<file path="src/rtl/serial_parallel_loader.sv">
// serial_parallel_loader: collects NUM_ELEM elements of ELEM_W bits from an
// IN_W-bit valid/ready beat stream and publishes them together through a
// shadow register, so the consumer never sees a partially loaded set.
//
// Ports:
//   clk        rising-edge clock
//   rst        asynchronous active-low reset
//   start      begin a load (sampled only while idle)
//   abort      drop an in-progress load (no effect when not loading)
//   in_valid   serial_in carries a beat
//   serial_in  IN_W-bit beat
//   in_ready   beat accepted this cycle when in_valid is also high
//   busy       load or publish in progress
//   done       one-cycle pulse: elem_out holds a fresh complete set
//   elem_out   element k at [k*ELEM_W +: ELEM_W], element 0 received first
module serial_parallel_loader #(
  parameter int unsigned IN_W      = 8,
  parameter int unsigned ELEM_W    = 16,
  parameter int unsigned NUM_ELEM  = 9,
  parameter bit          MSB_FIRST = 1'b1
) (
  input  logic                         clk,
  input  logic                         rst,
  input  logic                         start,
  input  logic                         abort,
  input  logic                         in_valid,
  input  logic [IN_W-1:0]              serial_in,
  output logic                         in_ready,
  output logic                         busy,
  output logic                         done,
  output logic [NUM_ELEM*ELEM_W-1:0]   elem_out
);

  localparam int unsigned BEATS = ELEM_W / IN_W;
  localparam int unsigned BW    = (BEATS > 1) ? $clog2(BEATS) : 1;
  localparam int unsigned KW    = (NUM_ELEM > 1) ? $clog2(NUM_ELEM) : 1;
  localparam int unsigned OUT_W = NUM_ELEM * ELEM_W;

  localparam logic [BW-1:0] LAST_BEAT = BW'(BEATS - 1);
  localparam logic [KW-1:0] LAST_ELEM = KW'(NUM_ELEM - 1);

  typedef enum logic [1:0] {
    S_IDLE = 2'd0,
    S_LOAD = 2'd1,
    S_DONE = 2'd2
  } state_t;

  state_t          state;
  logic [BW-1:0]   beat_cnt;
  logic [KW-1:0]   elem_cnt;
  logic [ELEM_W-1:0] acc;
  logic [OUT_W-1:0]  shadow;

  logic [BW-1:0]     beat_pos_c;
  logic [ELEM_W-1:0] acc_c;
  logic              accept_c;

  // Element being assembled with the current beat merged into its slot;
  // abort wins over acceptance, and in_ready already implies LOAD.
  always_comb begin
    accept_c   = in_valid & in_ready & ~abort;
    beat_pos_c = MSB_FIRST ? (LAST_BEAT - beat_cnt) : beat_cnt;
    acc_c      = acc;
    for (int unsigned b = 0; b < BEATS; b++) begin
      if (beat_pos_c == BW'(b)) begin
        acc_c[b*IN_W +: IN_W] = serial_in;
      end
    end
  end

  // Load sequencer with registered handshake/status outputs.
  always_ff @(posedge clk or negedge rst) begin
    if (!rst) begin
      state    <= S_IDLE;
      in_ready <= 1'b0;
      busy     <= 1'b0;
      done     <= 1'b0;
      elem_out <= '0;
      shadow   <= '0;
      acc      <= '0;
      beat_cnt <= '0;
      elem_cnt <= '0;
    end else begin
      case (state)
        S_IDLE: begin
          done <= 1'b0;
          if (start) begin
            state    <= S_LOAD;
            in_ready <= 1'b1;
            busy     <= 1'b1;
            beat_cnt <= '0;
            elem_cnt <= '0;
            acc      <= '0;
          end
        end
        S_LOAD: begin
          if (abort) begin
            state    <= S_IDLE;
            in_ready <= 1'b0;
            busy     <= 1'b0;
            beat_cnt <= '0;
            elem_cnt <= '0;
            acc      <= '0;
          end else if (accept_c) begin
            if (beat_cnt == LAST_BEAT) begin
              for (int unsigned k = 0; k < NUM_ELEM; k++) begin
                if (elem_cnt == KW'(k)) begin
                  shadow[k*ELEM_W +: ELEM_W] <= acc_c;
                end
              end
              acc      <= '0;
              beat_cnt <= '0;
              if (elem_cnt == LAST_ELEM) begin
                state    <= S_DONE;
                in_ready <= 1'b0;
                elem_cnt <= '0;
              end else begin
                elem_cnt <= elem_cnt + KW'(1);
              end
            end else begin
              acc      <= acc_c;
              beat_cnt <= beat_cnt + BW'(1);
            end
          end
        end
        S_DONE: begin
          // Publish every slot in one edge; done lands in the first idle cycle.
          elem_out <= shadow;
          done     <= 1'b1;
          busy     <= 1'b0;
          state    <= S_IDLE;
        end
        default: begin
          state    <= S_IDLE;
          in_ready <= 1'b0;
          busy     <= 1'b0;
          done     <= 1'b0;
        end
      endcase
    end
  end

endmodule
</file>
<file path="config.mk">
export PLATFORM = asap7
export DESIGN_NAME = serial_parallel_loader
export DESIGN_NICKNAME = d
export VERILOG_FILES = /design/src/rtl/serial_parallel_loader.sv
export SDC_FILE = /design/constraint.sdc
export NUM_CORES = 1
export LEC_CHECK = 0
export BUFFER_PORTS_ARGS = -buffer_cell BUFx2_ASAP7_75t_R
export CAP_MARGIN = 20
export CORE_MARGIN = 2.5
export CORE_UTILIZATION = 40
export CORNER = TC
export CTS_BUF_LIST = BUFx4_ASAP7_75t_R BUFx8_ASAP7_75t_R
export DETAILED_ROUTE_END_ITERATION = 6
export PLACE_DENSITY = 0.64
export SLEW_MARGIN = 0
export SYNTH_ARGS = -nofsm -noshare
export SYNTH_HDL_FRONTEND = slang
export SYNTH_SLANG_ARGS = --single-unit
</file>
<file path="constraint.sdc">
# times in ps, capacitances in fF
create_clock -name clk -period 750 [get_ports clk]
set_input_delay 150 -clock clk [delete_from_list [all_inputs] [get_ports clk]]
set_output_delay 150 -clock clk [all_outputs]
set_load 2 [all_outputs]
</file>
* After elaboration in Yosys (flattened, before gate mapping)
Cells that the tools add are included.
** Word-level totals
- Bits in registers :: 314
- Input port bits :: 13
- Output and inout port bits :: 147
- Logic and storage cells :: 89
** Cells by class
- $add $sub $neg :: 3
- Eq/ne operators :: 15
- Muxes and demuxes :: 33
- Bitwise operators :: 4
- Reduce and logical (&&, ||, !) cells :: 17
** Operators by type and width (number)
- $mux 16 :: 4
- $reduce_and 5->1 :: 10
- $pmux 16 s2 :: 1
- $mux 4 :: 5
- $eq 4x3->1 const B :: 4
- $mux 8 :: 2
- $mux 1 :: 10
- $mux 2 :: 5
- $ne 3x3->1 const B :: 3
- $eq 4x2->1 const B :: 2
- $pmux 4 s2 :: 1
- $reduce_and 4->1 :: 2
- $pmux 1 s2 :: 3
- $add 4x1->4 const B :: 1
- $eq 4x1->1 const B :: 1
- $eq 4x4->1 const B :: 1
- $logic_not 4->1 :: 1
- $ne 2x2->1 const B :: 2
- $pmux 2 s2 :: 1
- $pmux 1 s3 :: 1
- $reduce_and 3->1 :: 1
- $and 1x1->1 :: 2
- $eq 2x1->1 const B :: 1
- $eq 2x2->1 const B :: 1
- other kinds (6) :: 7

* Longest topological paths before layout
Gate-level depths: netlist (run 1).
- Depth in word-level cells :: 6
- Gate-level depth with buffers :: 8
- Depth with buffers taken out :: 5

* Worst setup path after synthesis (run 1)
OpenSTA, ideal clock, no wires.
- Path type :: input-to-reg
- Start :: input port in_valid
- End :: register shadow[113]
- Arrival :: 334.1 ps
- Data required time :: 731.0 ps
- Setup slack :: 397.0 ps
- Stages :: 6
- Path buffers :: 1
- Cells stage by stage :: INVx1 OR4x1 OR4x1 BUFx3 NAND2x1 OA21x2
** Between the ends
- Word-level cells in the longest chain between the ends :: 3
** Ends and longest elaborated chain
- from (decl) :: line 26 : input logic in_valid,
- $and 1x1->1 (2 in a row) :: line 61 : accept_c = in_valid & in_ready & ~abort;
- $reduce_and 5->1 (no line)
- to (signal assigned) :: line 79 : shadow <= '0;
- to (signal, indexed assignment) :: line 108 : shadow[k*ELEM_W +: ELEM_W] <= acc_c;
- to (decl) :: line 52 : logic [OUT_W-1:0] shadow;
Every way passes these cells.
A chain may end at the register's enable or synchronous reset.

* Worst setup path in the final report (run 1)
- Start :: register state[0]
- End :: register elem_out[12]
** Between the ends
- Word-level cells in the longest chain between the ends :: 1
** Ends and longest elaborated chain
- from (decl) :: line 48 : state_t state;
- from (signal assigned) :: line 74 : state <= S_IDLE;
- from (signal assigned) :: line 88 : state <= S_LOAD;
- from (signal assigned) :: line 98 : state <= S_IDLE;
- $eq 2x2->1 :: line 84 : case (state)
- to (signal assigned) :: line 128 : elem_out <= shadow;
- to (decl) :: line 31 : output logic [NUM_ELEM*ELEM_W-1:0] elem_out
Every way passes these cells.

==> metrics.txt, run 1 <==
via count around 13k; Mapped Avg Cell Area around 0.16 sq um; Avg WL per Cell 2.48 microns; initial core utilization 41.0%; DIE HEIGHT 27.3 microns; register area share after synthesis about three fifths; DR vias/cell roughly 7; layout filler cell count 2438; VDD IR max approximately 1.2 mV; Max Cap Violations 0; Max Fclk slightly above 2000 MHz; Startpoint Class register; Worst Path Required approximately 810 ps; Post-Route WL 4.65 mm; worst hold path class register to register; DR top layer M5; Post-CTS Resized 0; Post-synth top cells DFFASRHQNx1 (314), INVx1 (162), NAND2x1 (157), OA21x2 (151), AND3x1 (148); Ys Warns 1; P per Cell Area ~4600 mW/mm^2; critical path class register to register; Final Setup Violations 0; clock root cell BUFx8; H-tree depth 2; GRT Util Overall around 7.3%; M2 Wirelength 1.87 mm; Synth Register Bits around 310; most frequent cell after synthesis DFFASRHQNx1; fin nets 1697; # rows about 80; RSZ-0062 raised after global routing false; final hold violations 0; Worst-Skew Late Latency roughly 85 ps; clk sink count approximately 310; Detailed Place HPWL approximately 2.9 mm; Pins Over Slew Limit 0; pin count of the biggest net entering global routing between 100 and 150; M3 Wirelength between 2 and 2.5 mm; clk buf depth 3; Post-synth ARST share 100%; vias in the first global route ~11k; core area roughly 490 sq um; Rel. slew slack between 10 and 15%; run status complete, no violations; total congestion overflow 0; post-synth top area cell DFFASRHQNx1; Synth top area share 59.7%; crit path DAT approximately 550 ps; Lkg Pwr around 0.16 uW; diode count 0; Worst-Margin Slew about 280 ps; global-route wire length before repair between 6 and 7 mm; fin crit period between 400 and 500 ps; # Post-CTS Setup Buffers 0; share of cells above drive strength 1 between 20% and 30%; IO Port Bufs roughly 160; cts bufs inserted 40; dominant cells by area after synthesis DFFASRHQNx1 (60%), AOI21x1 (8.5%), OA21x2 (7.7%); final setup TNS 0 ps; DP Worst Slack just under 300 ps; CTS tree built; Die ar. about 750 sq um; post-synth cell types 23; # IOs between 150 and 200; DR pass1 iterations 4; ANT nets after route 0; Main synth FF type DFFASRHQNx1; Detailed Route Iter0 Violations 304; routability congestion estimate approximately 0.54; slack of the critical path around 260 ps; chip width about 27 microns; M4 WL ~520 microns; clock edge transition at the registers on the reported setup and hold paths approximately 14 ps; Final period util between 60 and 70%; Area Overhead vs Synth 17.9%; CP max FO between 50 and 60; Worst setup EP type register; Hold Buf Count CTS 0; Layout Skew 5.40 ps; DR DRC count 0; cells after synthesis 1240; mapped cell area 199 sq um
==> cells in the final DEF (no fill, tap or decap) <==
master,synthesis,final
BUFx4,0,14
AND3x1,148,148
OR2x2,2,2
AO22x1,8,8
BUFx6f,4,1
AO21x1,17,17
AND2x2,10,10
BUFx3,17,10
INVx2,3,2
AOI21x1,146,146
OA21x2,151,151
INVx3,0,3
OR4x2,1,1
BUFx24,0,1
DFFASRHQNx1,314,314
INVx1,162,162
OR3x2,2,2
OR3x1,7,7
BUFx2,61,158
OR4x1,8,8
TIEHIx1,1,314
OR5x1,1,1
BUFx10,0,1
OAI21x1,9,9
INVx4,0,1
NAND2x1,157,157
BUFx8,0,52
NOR2x1,10,10
==> power by group <==
part	internal [uW]	switching [uW]
sequential	439	34.7
combinational	64.9	95.2
clock	263	176
total	766	306
==> layer usage <==
layer	up-vias	GRT usage, %
M3	804	13.5
M6	0	0
M5	0	1.49
M7	-	0
M4	147	2.90
M2	7552	18.4
M1	4586	-
==> per-stage QoR <==
step           cells  utilization, %  total power (uW)  instance area, sq um  hold slack [ps]
6_report        1872            48.3              1070                   235             57.4
5_1_grt         1872            48.3              1110                   235             58.9
3_3_place_gp    1803            46.1               639                   224             57.7
4_1_cts         1871            48.3              1080                   235             58.0
3_5_place_dp    1803            46.1               641                   224             58.0
2_1_floorplan   1553               -               594                   213             56.1
==> kinds of logic (layout without fill, tap and decap cells) <==
family,count (synthesis),count (layout),synth area share [%]
AO/OA/AOI/OAI,331,331,18.1
other,1,314,0.0219
buffers and inverters,248,405,6.97
AND/OR/NAND/NOR,346,346,15.3
flip-flops,314,314,59.7
==> final cells by class <==
type / instances / area (sq um) / area share (%)
Clock buffer: 65 / 10.4 / 4.40
Clock inverter: 3 / 0.219 / 0.0930
Inverter: 165 / 7.29 / 3.10
Multi-Input combinational cell: 677 / 66.5 / 28.3
Sequential cell: 314 / 119 / 50.6
Tap cell: 162 / 4.72 / 2.01
Tie cell: 314 / 13.7 / 5.84
Timing Repair Buffer: 172 / 13.4 / 5.68
==> final timing paths <==
path | startpoint | endpoint | slack [ps] | depth (start not counted)
worst min register to register | elem_out[78] | elem_out[78] | 57 | 1
min in group asynchronous | rst | elem_out[24] | 73 | 1
max in group asynchronous | rst | shadow[33] | 438 | 3
worst max register to register | state[0] | elem_out[12] | 259 | 4
worst min-delay path | elem_out[78] | elem_out[78] | 57 | 1
worst max-delay path | state[0] | elem_out[12] | 259 | 4
==> worst max-delay path: stages (launching register included) <==
cell and delay [ps]:
DFFASRHQNx1 163, BUFx3 82, NAND2x1 29, BUFx3 53, AOI21x1 37
==> registers in the layout (all words and copies together), names as in the netlist <==
name and cells:
beat_cnt 1, shadow 144, in_ready 1, state 2, done 1, busy 1
acc 16, elem_cnt 4, elem_out 144
Note: power is estimated with default switching activity, not from simulation.
==> run 2, diff against run 1 <==
- PLACE_DENSITY: 0.64 -> 0.66
- clock period: 750 -> 450 ps (I/O delays scaled with it)
==> run 2 against run 1 <==
  * Die area unchanged
  * Routed wire length decreased by 1.5%
  * Via count fell by 0.39%
  * Combinational power rose by 68%
  * Critical path type unchanged
  * Count of clock-buffer cells in the layout down 6
  * Sequential share of layout area is essentially flat
  * Clock skew rose by 0.90 ps
  * Core utilization hardly changed
  * First-iteration DRC count grew 0.33%
==> metrics.txt, run 2 (synthesis gave the netlist of run 1 again) <==
# rows 81; fin nets 1705; clock network power share between 30% and 40%; ANT nets after route 0; CP max FO 32; clock root cell BUFx8; P_int between 1000 and 1500 uW; diode count 0; Final Setup Violations 0; DR DRC count 0; chip width roughly 27 microns; worst reg2reg setup slack about 100 ps; CP delay by family, top simple AND/OR/NAND/NOR gates; routability congestion estimate 0.547; Comb power frac 15.4%; Die ar. 747 sq um; DIE HEIGHT 27.3 microns; Avg WL per Cell approximately 2.4 microns; Lkg Pwr ~0.16 uW; Worst-Skew Late Latency 85 ps; worst hold path class input port to asynchronous set/reset pin; DR vias/cell 6.94; # IOs 160; final hold violations 0; worst-path cell chain OR4x1 > OR4x2 > NAND2x1 > OA21x2; initial core utilization 41.0%; total power about 1800 uW; Fin Hold WS 12.7 ps; pin count of the biggest net entering global routing 90; Max Cap Violations 0; CP peak stage delay approximately 100 ps; Final period util 77.7%; Worst-Margin Slew 315 ps; Detailed Place HPWL 3.08 mm; GRT Util Overall just over 7%; Sequential Power Share between 40% and 50%; VDD IR max 2.04 mV; Rel. slew slack 1.53%; fin area about 240 sq um; Startpoint Class register; most frequent cells in the layout DFFASRHQNx1 (314), TIEHIx1 (314), INVx1 (162); global-route wire length before repair around 6.9 mm; Pins Over Slew Limit 0; Psw ~500 uW; total congestion overflow 0; CTS tree built; worst r2r dst shadow[52]; Max Fclk between 2000 and 3000 MHz; largest registers elem_out: 144 flops, shadow: 144 flops, acc: 16 flops; clock edge transition at the registers on the reported setup and hold paths between 15 and 20 ps; Layout Skew 6.30 ps; # Post-CTS Setup Buffers 0; IO Port Bufs between 150 and 200; cts bufs inserted 38; Worst setup EP type register; fin crit period about 350 ps; clk sink count around 310; Post-CTS Resized 0; cells on worst reg2reg path 4; via count ~13k; critical path class register to register; DR pass1 iterations 6; dpl cell area 226 sq um; core area between 400 and 500 sq um; P per Cell Area between 7000 and 8000 mW/mm^2; RSZ-0062 raised after global routing false; CP Buf/Inv Count 0; slowest stage cell, crit path OR4x2; Hold Buf Count CTS 0; Switching Share between 20 and 30%; layout filler cell count 2496; H-tree depth 2; Worst Path Required between 500 and 600 ps; share of cells above drive strength 1 about a quarter; clk buf depth 3; final setup TNS 0 ps; vias in the first global route 11.3k; Detailed Route Iter0 Violations around 310; Area Overhead vs Synth 18.0%; crit path DAT between 400 and 500 ps; run status complete, no violations; Post-Route WL approximately 4.6 mm; Critical R2R Launch beat_cnt
==> run 2: cell types whose count changed in the layout (fill, tap and decap cells not counted), sizes merged <==
cell | previous run | this run
BUF | 237 | 241
INV | 168 | 170
==> run 2: routing by layer <==
metal | vias up | wire, microns | global-route usage, %
M7 | - | 0 | 0
M6 | 0 | 0 | 0
M5 | 0 | 137 | 1.62
M4 | 133 | 510 | 2.86
M3 | 744 | 2100 | 13.5
M2 | 7561 | 1830 | 17.8
M1 | 4600 | - | -
==> run 2: final cells by class <==
class	count	area [sq um]	share of cell area (%)
tie cells	314	13.7	5.83
well taps	162	4.72	2.01
inverters	165	7.29	3.10
repair buffers	182	14.2	6.05
flip-flops and latches	314	119	50.6
clock buffers	59	9.59	4.08
clock inverters	5	0.292	0.124
multi-input cells	677	66.5	28.3
==> run 2: stage by stage <==
step | std cells | setup slack [ps] | util [%]
3_3_place_gp | 1814 | 92.7 | 46.3
3_5_place_dp | 1814 | 89.8 | 46.3
2_1_floorplan | 1553 | 157 | -
6_report | 1878 | 100 | 48.4
5_1_grt | 1878 | 92.1 | 48.4
4_1_cts | 1878 | 107 | 48.4
==> run 2: how the worst max path moves through the flow <==
stage / start / end / slack [ps] / cells after the start
floorplan: in_valid / shadow[113] / 157 / 6
global placement: in_valid / shadow[34] / 93 / 7
detailed placement: in_valid / shadow[46] / 90 / 7
CTS: beat_cnt / shadow[52] / 107 / 4
global route: beat_cnt / shadow[58] / 92 / 4
finish: beat_cnt / shadow[52] / 100 / 4
==> run 2: worst reg2reg max path: cells and delay by family (launching register included) <==
kind,cells,stage delay (ps)
AOI/OAI and AO/OA,1,26
DFF,1,95
and+or+nand+nor,3,211
==> run 2: power by group through the flow <==
stage / registers (uW) / logic [uW] / clock network, uW
6_report: 784 / 269 / 698
5_1_grt: 788 / 285 / 733
4_1_cts: 784 / 270 / 705
3_5_place_dp: 798 / 270 / 0
3_3_place_gp: 798 / 267 / 0
2_1_floorplan: 788 / 201 / 0
==> run 3, diff against run 2 <==
- ABC_AREA: unset -> 1
- clock period: 450 -> 290 ps (I/O delays scaled with it)
==> run 3 against run 2 <==
  * Via count increased by 1.3%
  * Clock power up 53%
  * Highest routed layer unchanged
  * Die area is 3.2% higher
  * Critical path type unchanged
==> metrics.txt, run 3 <==
run status complete, no violations; DR pass1 iterations 4; Max Fclk between 3000 and 4000 MHz; clock network power share roughly a quarter; Psw approximately 1400 uW; fin util roughly half; final hold violations 0; Lkg Pwr 0.193 uW; ANT nets after route 0; register area share after synthesis about 57%; critical path class register to register; dominant cells by area after synthesis DFFASRHQNx1 (57%), NOR2x1 (6.6%), OAI21x1 (6.2%); Startpoint Class register; chip width 27.8 microns; IO Port Bufs 159; mapped cell area between 200 and 250 sq um; initial core utilization between 40% and 50%; Synth top area share 57.4%; Rel. slew slack roughly 53%; largest registers elem_out: 144 flops, shadow: 144 flops, acc: 16 flops; Detailed Place HPWL between 3 and 4 mm; most frequent cell after synthesis DFFASRHQNx1; DIE HEIGHT about 28 microns; post-synth cell types 26; via count 13.2k; Worst-Skew Late Latency 85 ps; fin nets about 1.8k; multi-input combinational cell area around 72 sq um; Final period util approximately 97%; Synth Register Bits ~310; Post-Route WL 4.63 mm; Switching Share roughly 34%; cells after synthesis 1282; Layout Cells excl Fill roughly 2.0k; Worst-Margin Slew between 150 and 200 ps; clk sink count about 310; most frequent cells in the layout DFFASRHQNx1 (314), TIEHIx1 (314), BUFx2 (169); # IOs between 150 and 200; global-route wire length before repair between 7 and 8 mm; RSZ-0062 raised after global routing true; Post-synth ARST share 100%; clock edge transition at the registers on the reported setup and hold paths roughly 14 ps; worst hold path class input port to asynchronous set/reset pin; pin count of the biggest net entering global routing between 50 and 60; CTS tree built; crit path DAT 348 ps; M4 WL roughly 540 microns; Worst setup EP type register; fin crit period between 200 and 300 ps; DR top layer M5; Ys Warns 1; routability congestion estimate ~0.54; Post-synth top cells DFFASRHQNx1 (314), INVx1 (168), NOR2x1 (157), AO21x1 (146), NAND2x1 (118); Final Setup Violations 0; core area 508 sq um; CP max FO 50; P_int around 2700 uW; diode count 0; DR vias/cell 6.60; DR DRC count 0; total congestion overflow 0; M2 Wirelength about 1.8 mm; post-synth top area cell DFFASRHQNx1; VDD IR max ~5.6 mV; slack of the critical path ~8 ps; Worst Path Required 356 ps; clk buf depth 3; clock root cell BUFx8; Max Cap Violations 0; H-tree depth 2; vias in the first global route around 12k; layout filler cell count between 2k and 3k; Avg WL per Cell between 2 and 2.5 microns; Area Overhead vs Synth 21.0%; M3 Wirelength ~2.2 mm; fin area roughly 250 sq um; GRT Util Overall 7.23%; # rows 83; P per Cell Area roughly 17000 mW/mm^2; Layout Skew between 5 and 6 ps; placed cell count 1922; Comb power frac 32.7%; cts bufs inserted 40; Main synth FF type DFFASRHQNx1; Die ar. 771 sq um; share of cells above drive strength 1 23.3%; Pins Over Slew Limit 0; register area roughly 120 sq um; Detailed Route Iter0 Violations between 300 and 400; Mapped Avg Cell Area between 0.15 and 0.2 sq um; dpl cell area approximately 240 sq um; DP Worst Slack -2.09 ps; Sequential Power Share a little over two fifths
==> run 3: worst max-delay path: stages (launching register included) <==
cell and delay [ps]:
DFFASRHQNx1 74, BUFx4f 40, NOR2x2 34, BUFx10 43, NAND2x1 25, OA21x2 25
==> run 3: worst paths after layout <==
check                                   from             to  slack [ps]  cells past startpoint
max in group asynchronous                rst    elem_cnt[2]         188                      4
worst max-delay path                state[1]  elem_out[117]           8                      5
worst min-delay path                     rst    shadow[134]           8                      3
min in group clk                serial_in[4]        acc[12]          14                      4
worst max register to register      state[1]  elem_out[117]           8                      5
worst min register to register   shadow[101]    shadow[101]          58                      1
==> run 3: what timing repair did <==
item	CTS	global route
cloned	1	0
setup buffers	0	3
endpoints found under the hold margin	47	0
setup endpoints to repair	29	135
pin swaps	0	1
resized for setup	0	6
hold buffers	11	0
==> run 3: power groups by stage <==
stage,Combinational [uW],Clock (uW),Sequential [uW]
floorplan,927,0,1730
global placement,1370,0,1760
detailed placement,1380,0,1770
CTS,1390,1090,1740
global route,1450,1130,1760
finish,1370,1070,1740
==> run 3: cells by family after synthesis <==
| family | share of synthesized area, % |
|---|---|
| flip-flops | 57.4 |
| other | 0.0211 |
| AO/OA/AOI/OAI | 16.2 |
| XOR/XNOR | 0.155 |
| buffers and inverters | 7.72 |
| AND/OR/NAND/NOR | 18.5 |
==> run 3: layout make-up <==
cell class / instances / area share, %
clock inverters: 5 / 0.145
repair buffers: 263 / 9.19
flip-flops and latches: 314 / 47.5
tie cells: 314 / 5.48
multi-input cells: 703 / 28.8
well taps: 166 / 1.93
clock buffers: 59 / 3.77
repair inverters: 1 / 0.0349
inverters: 176 / 3.18
==> run 3: stage by stage <==
step           hold WS, ps  power, uW  setup TNS (ps)
2_1_floorplan         36.8       2660               0
3_3_place_gp          58.6       3140               0
3_5_place_dp          58.5       3150           -5.39
4_1_cts               3.24       4220               0
5_1_grt               3.33       4350           -49.6
6_report              8.09       4180               0
==> run 3: routing by layer <==
layer	global-route usage [%]	up-vias
M5	1.54	0
M3	13.7	780
M4	2.87	143
M2	17.4	7517
M7	0	-
M6	0	0
M1	-	4761
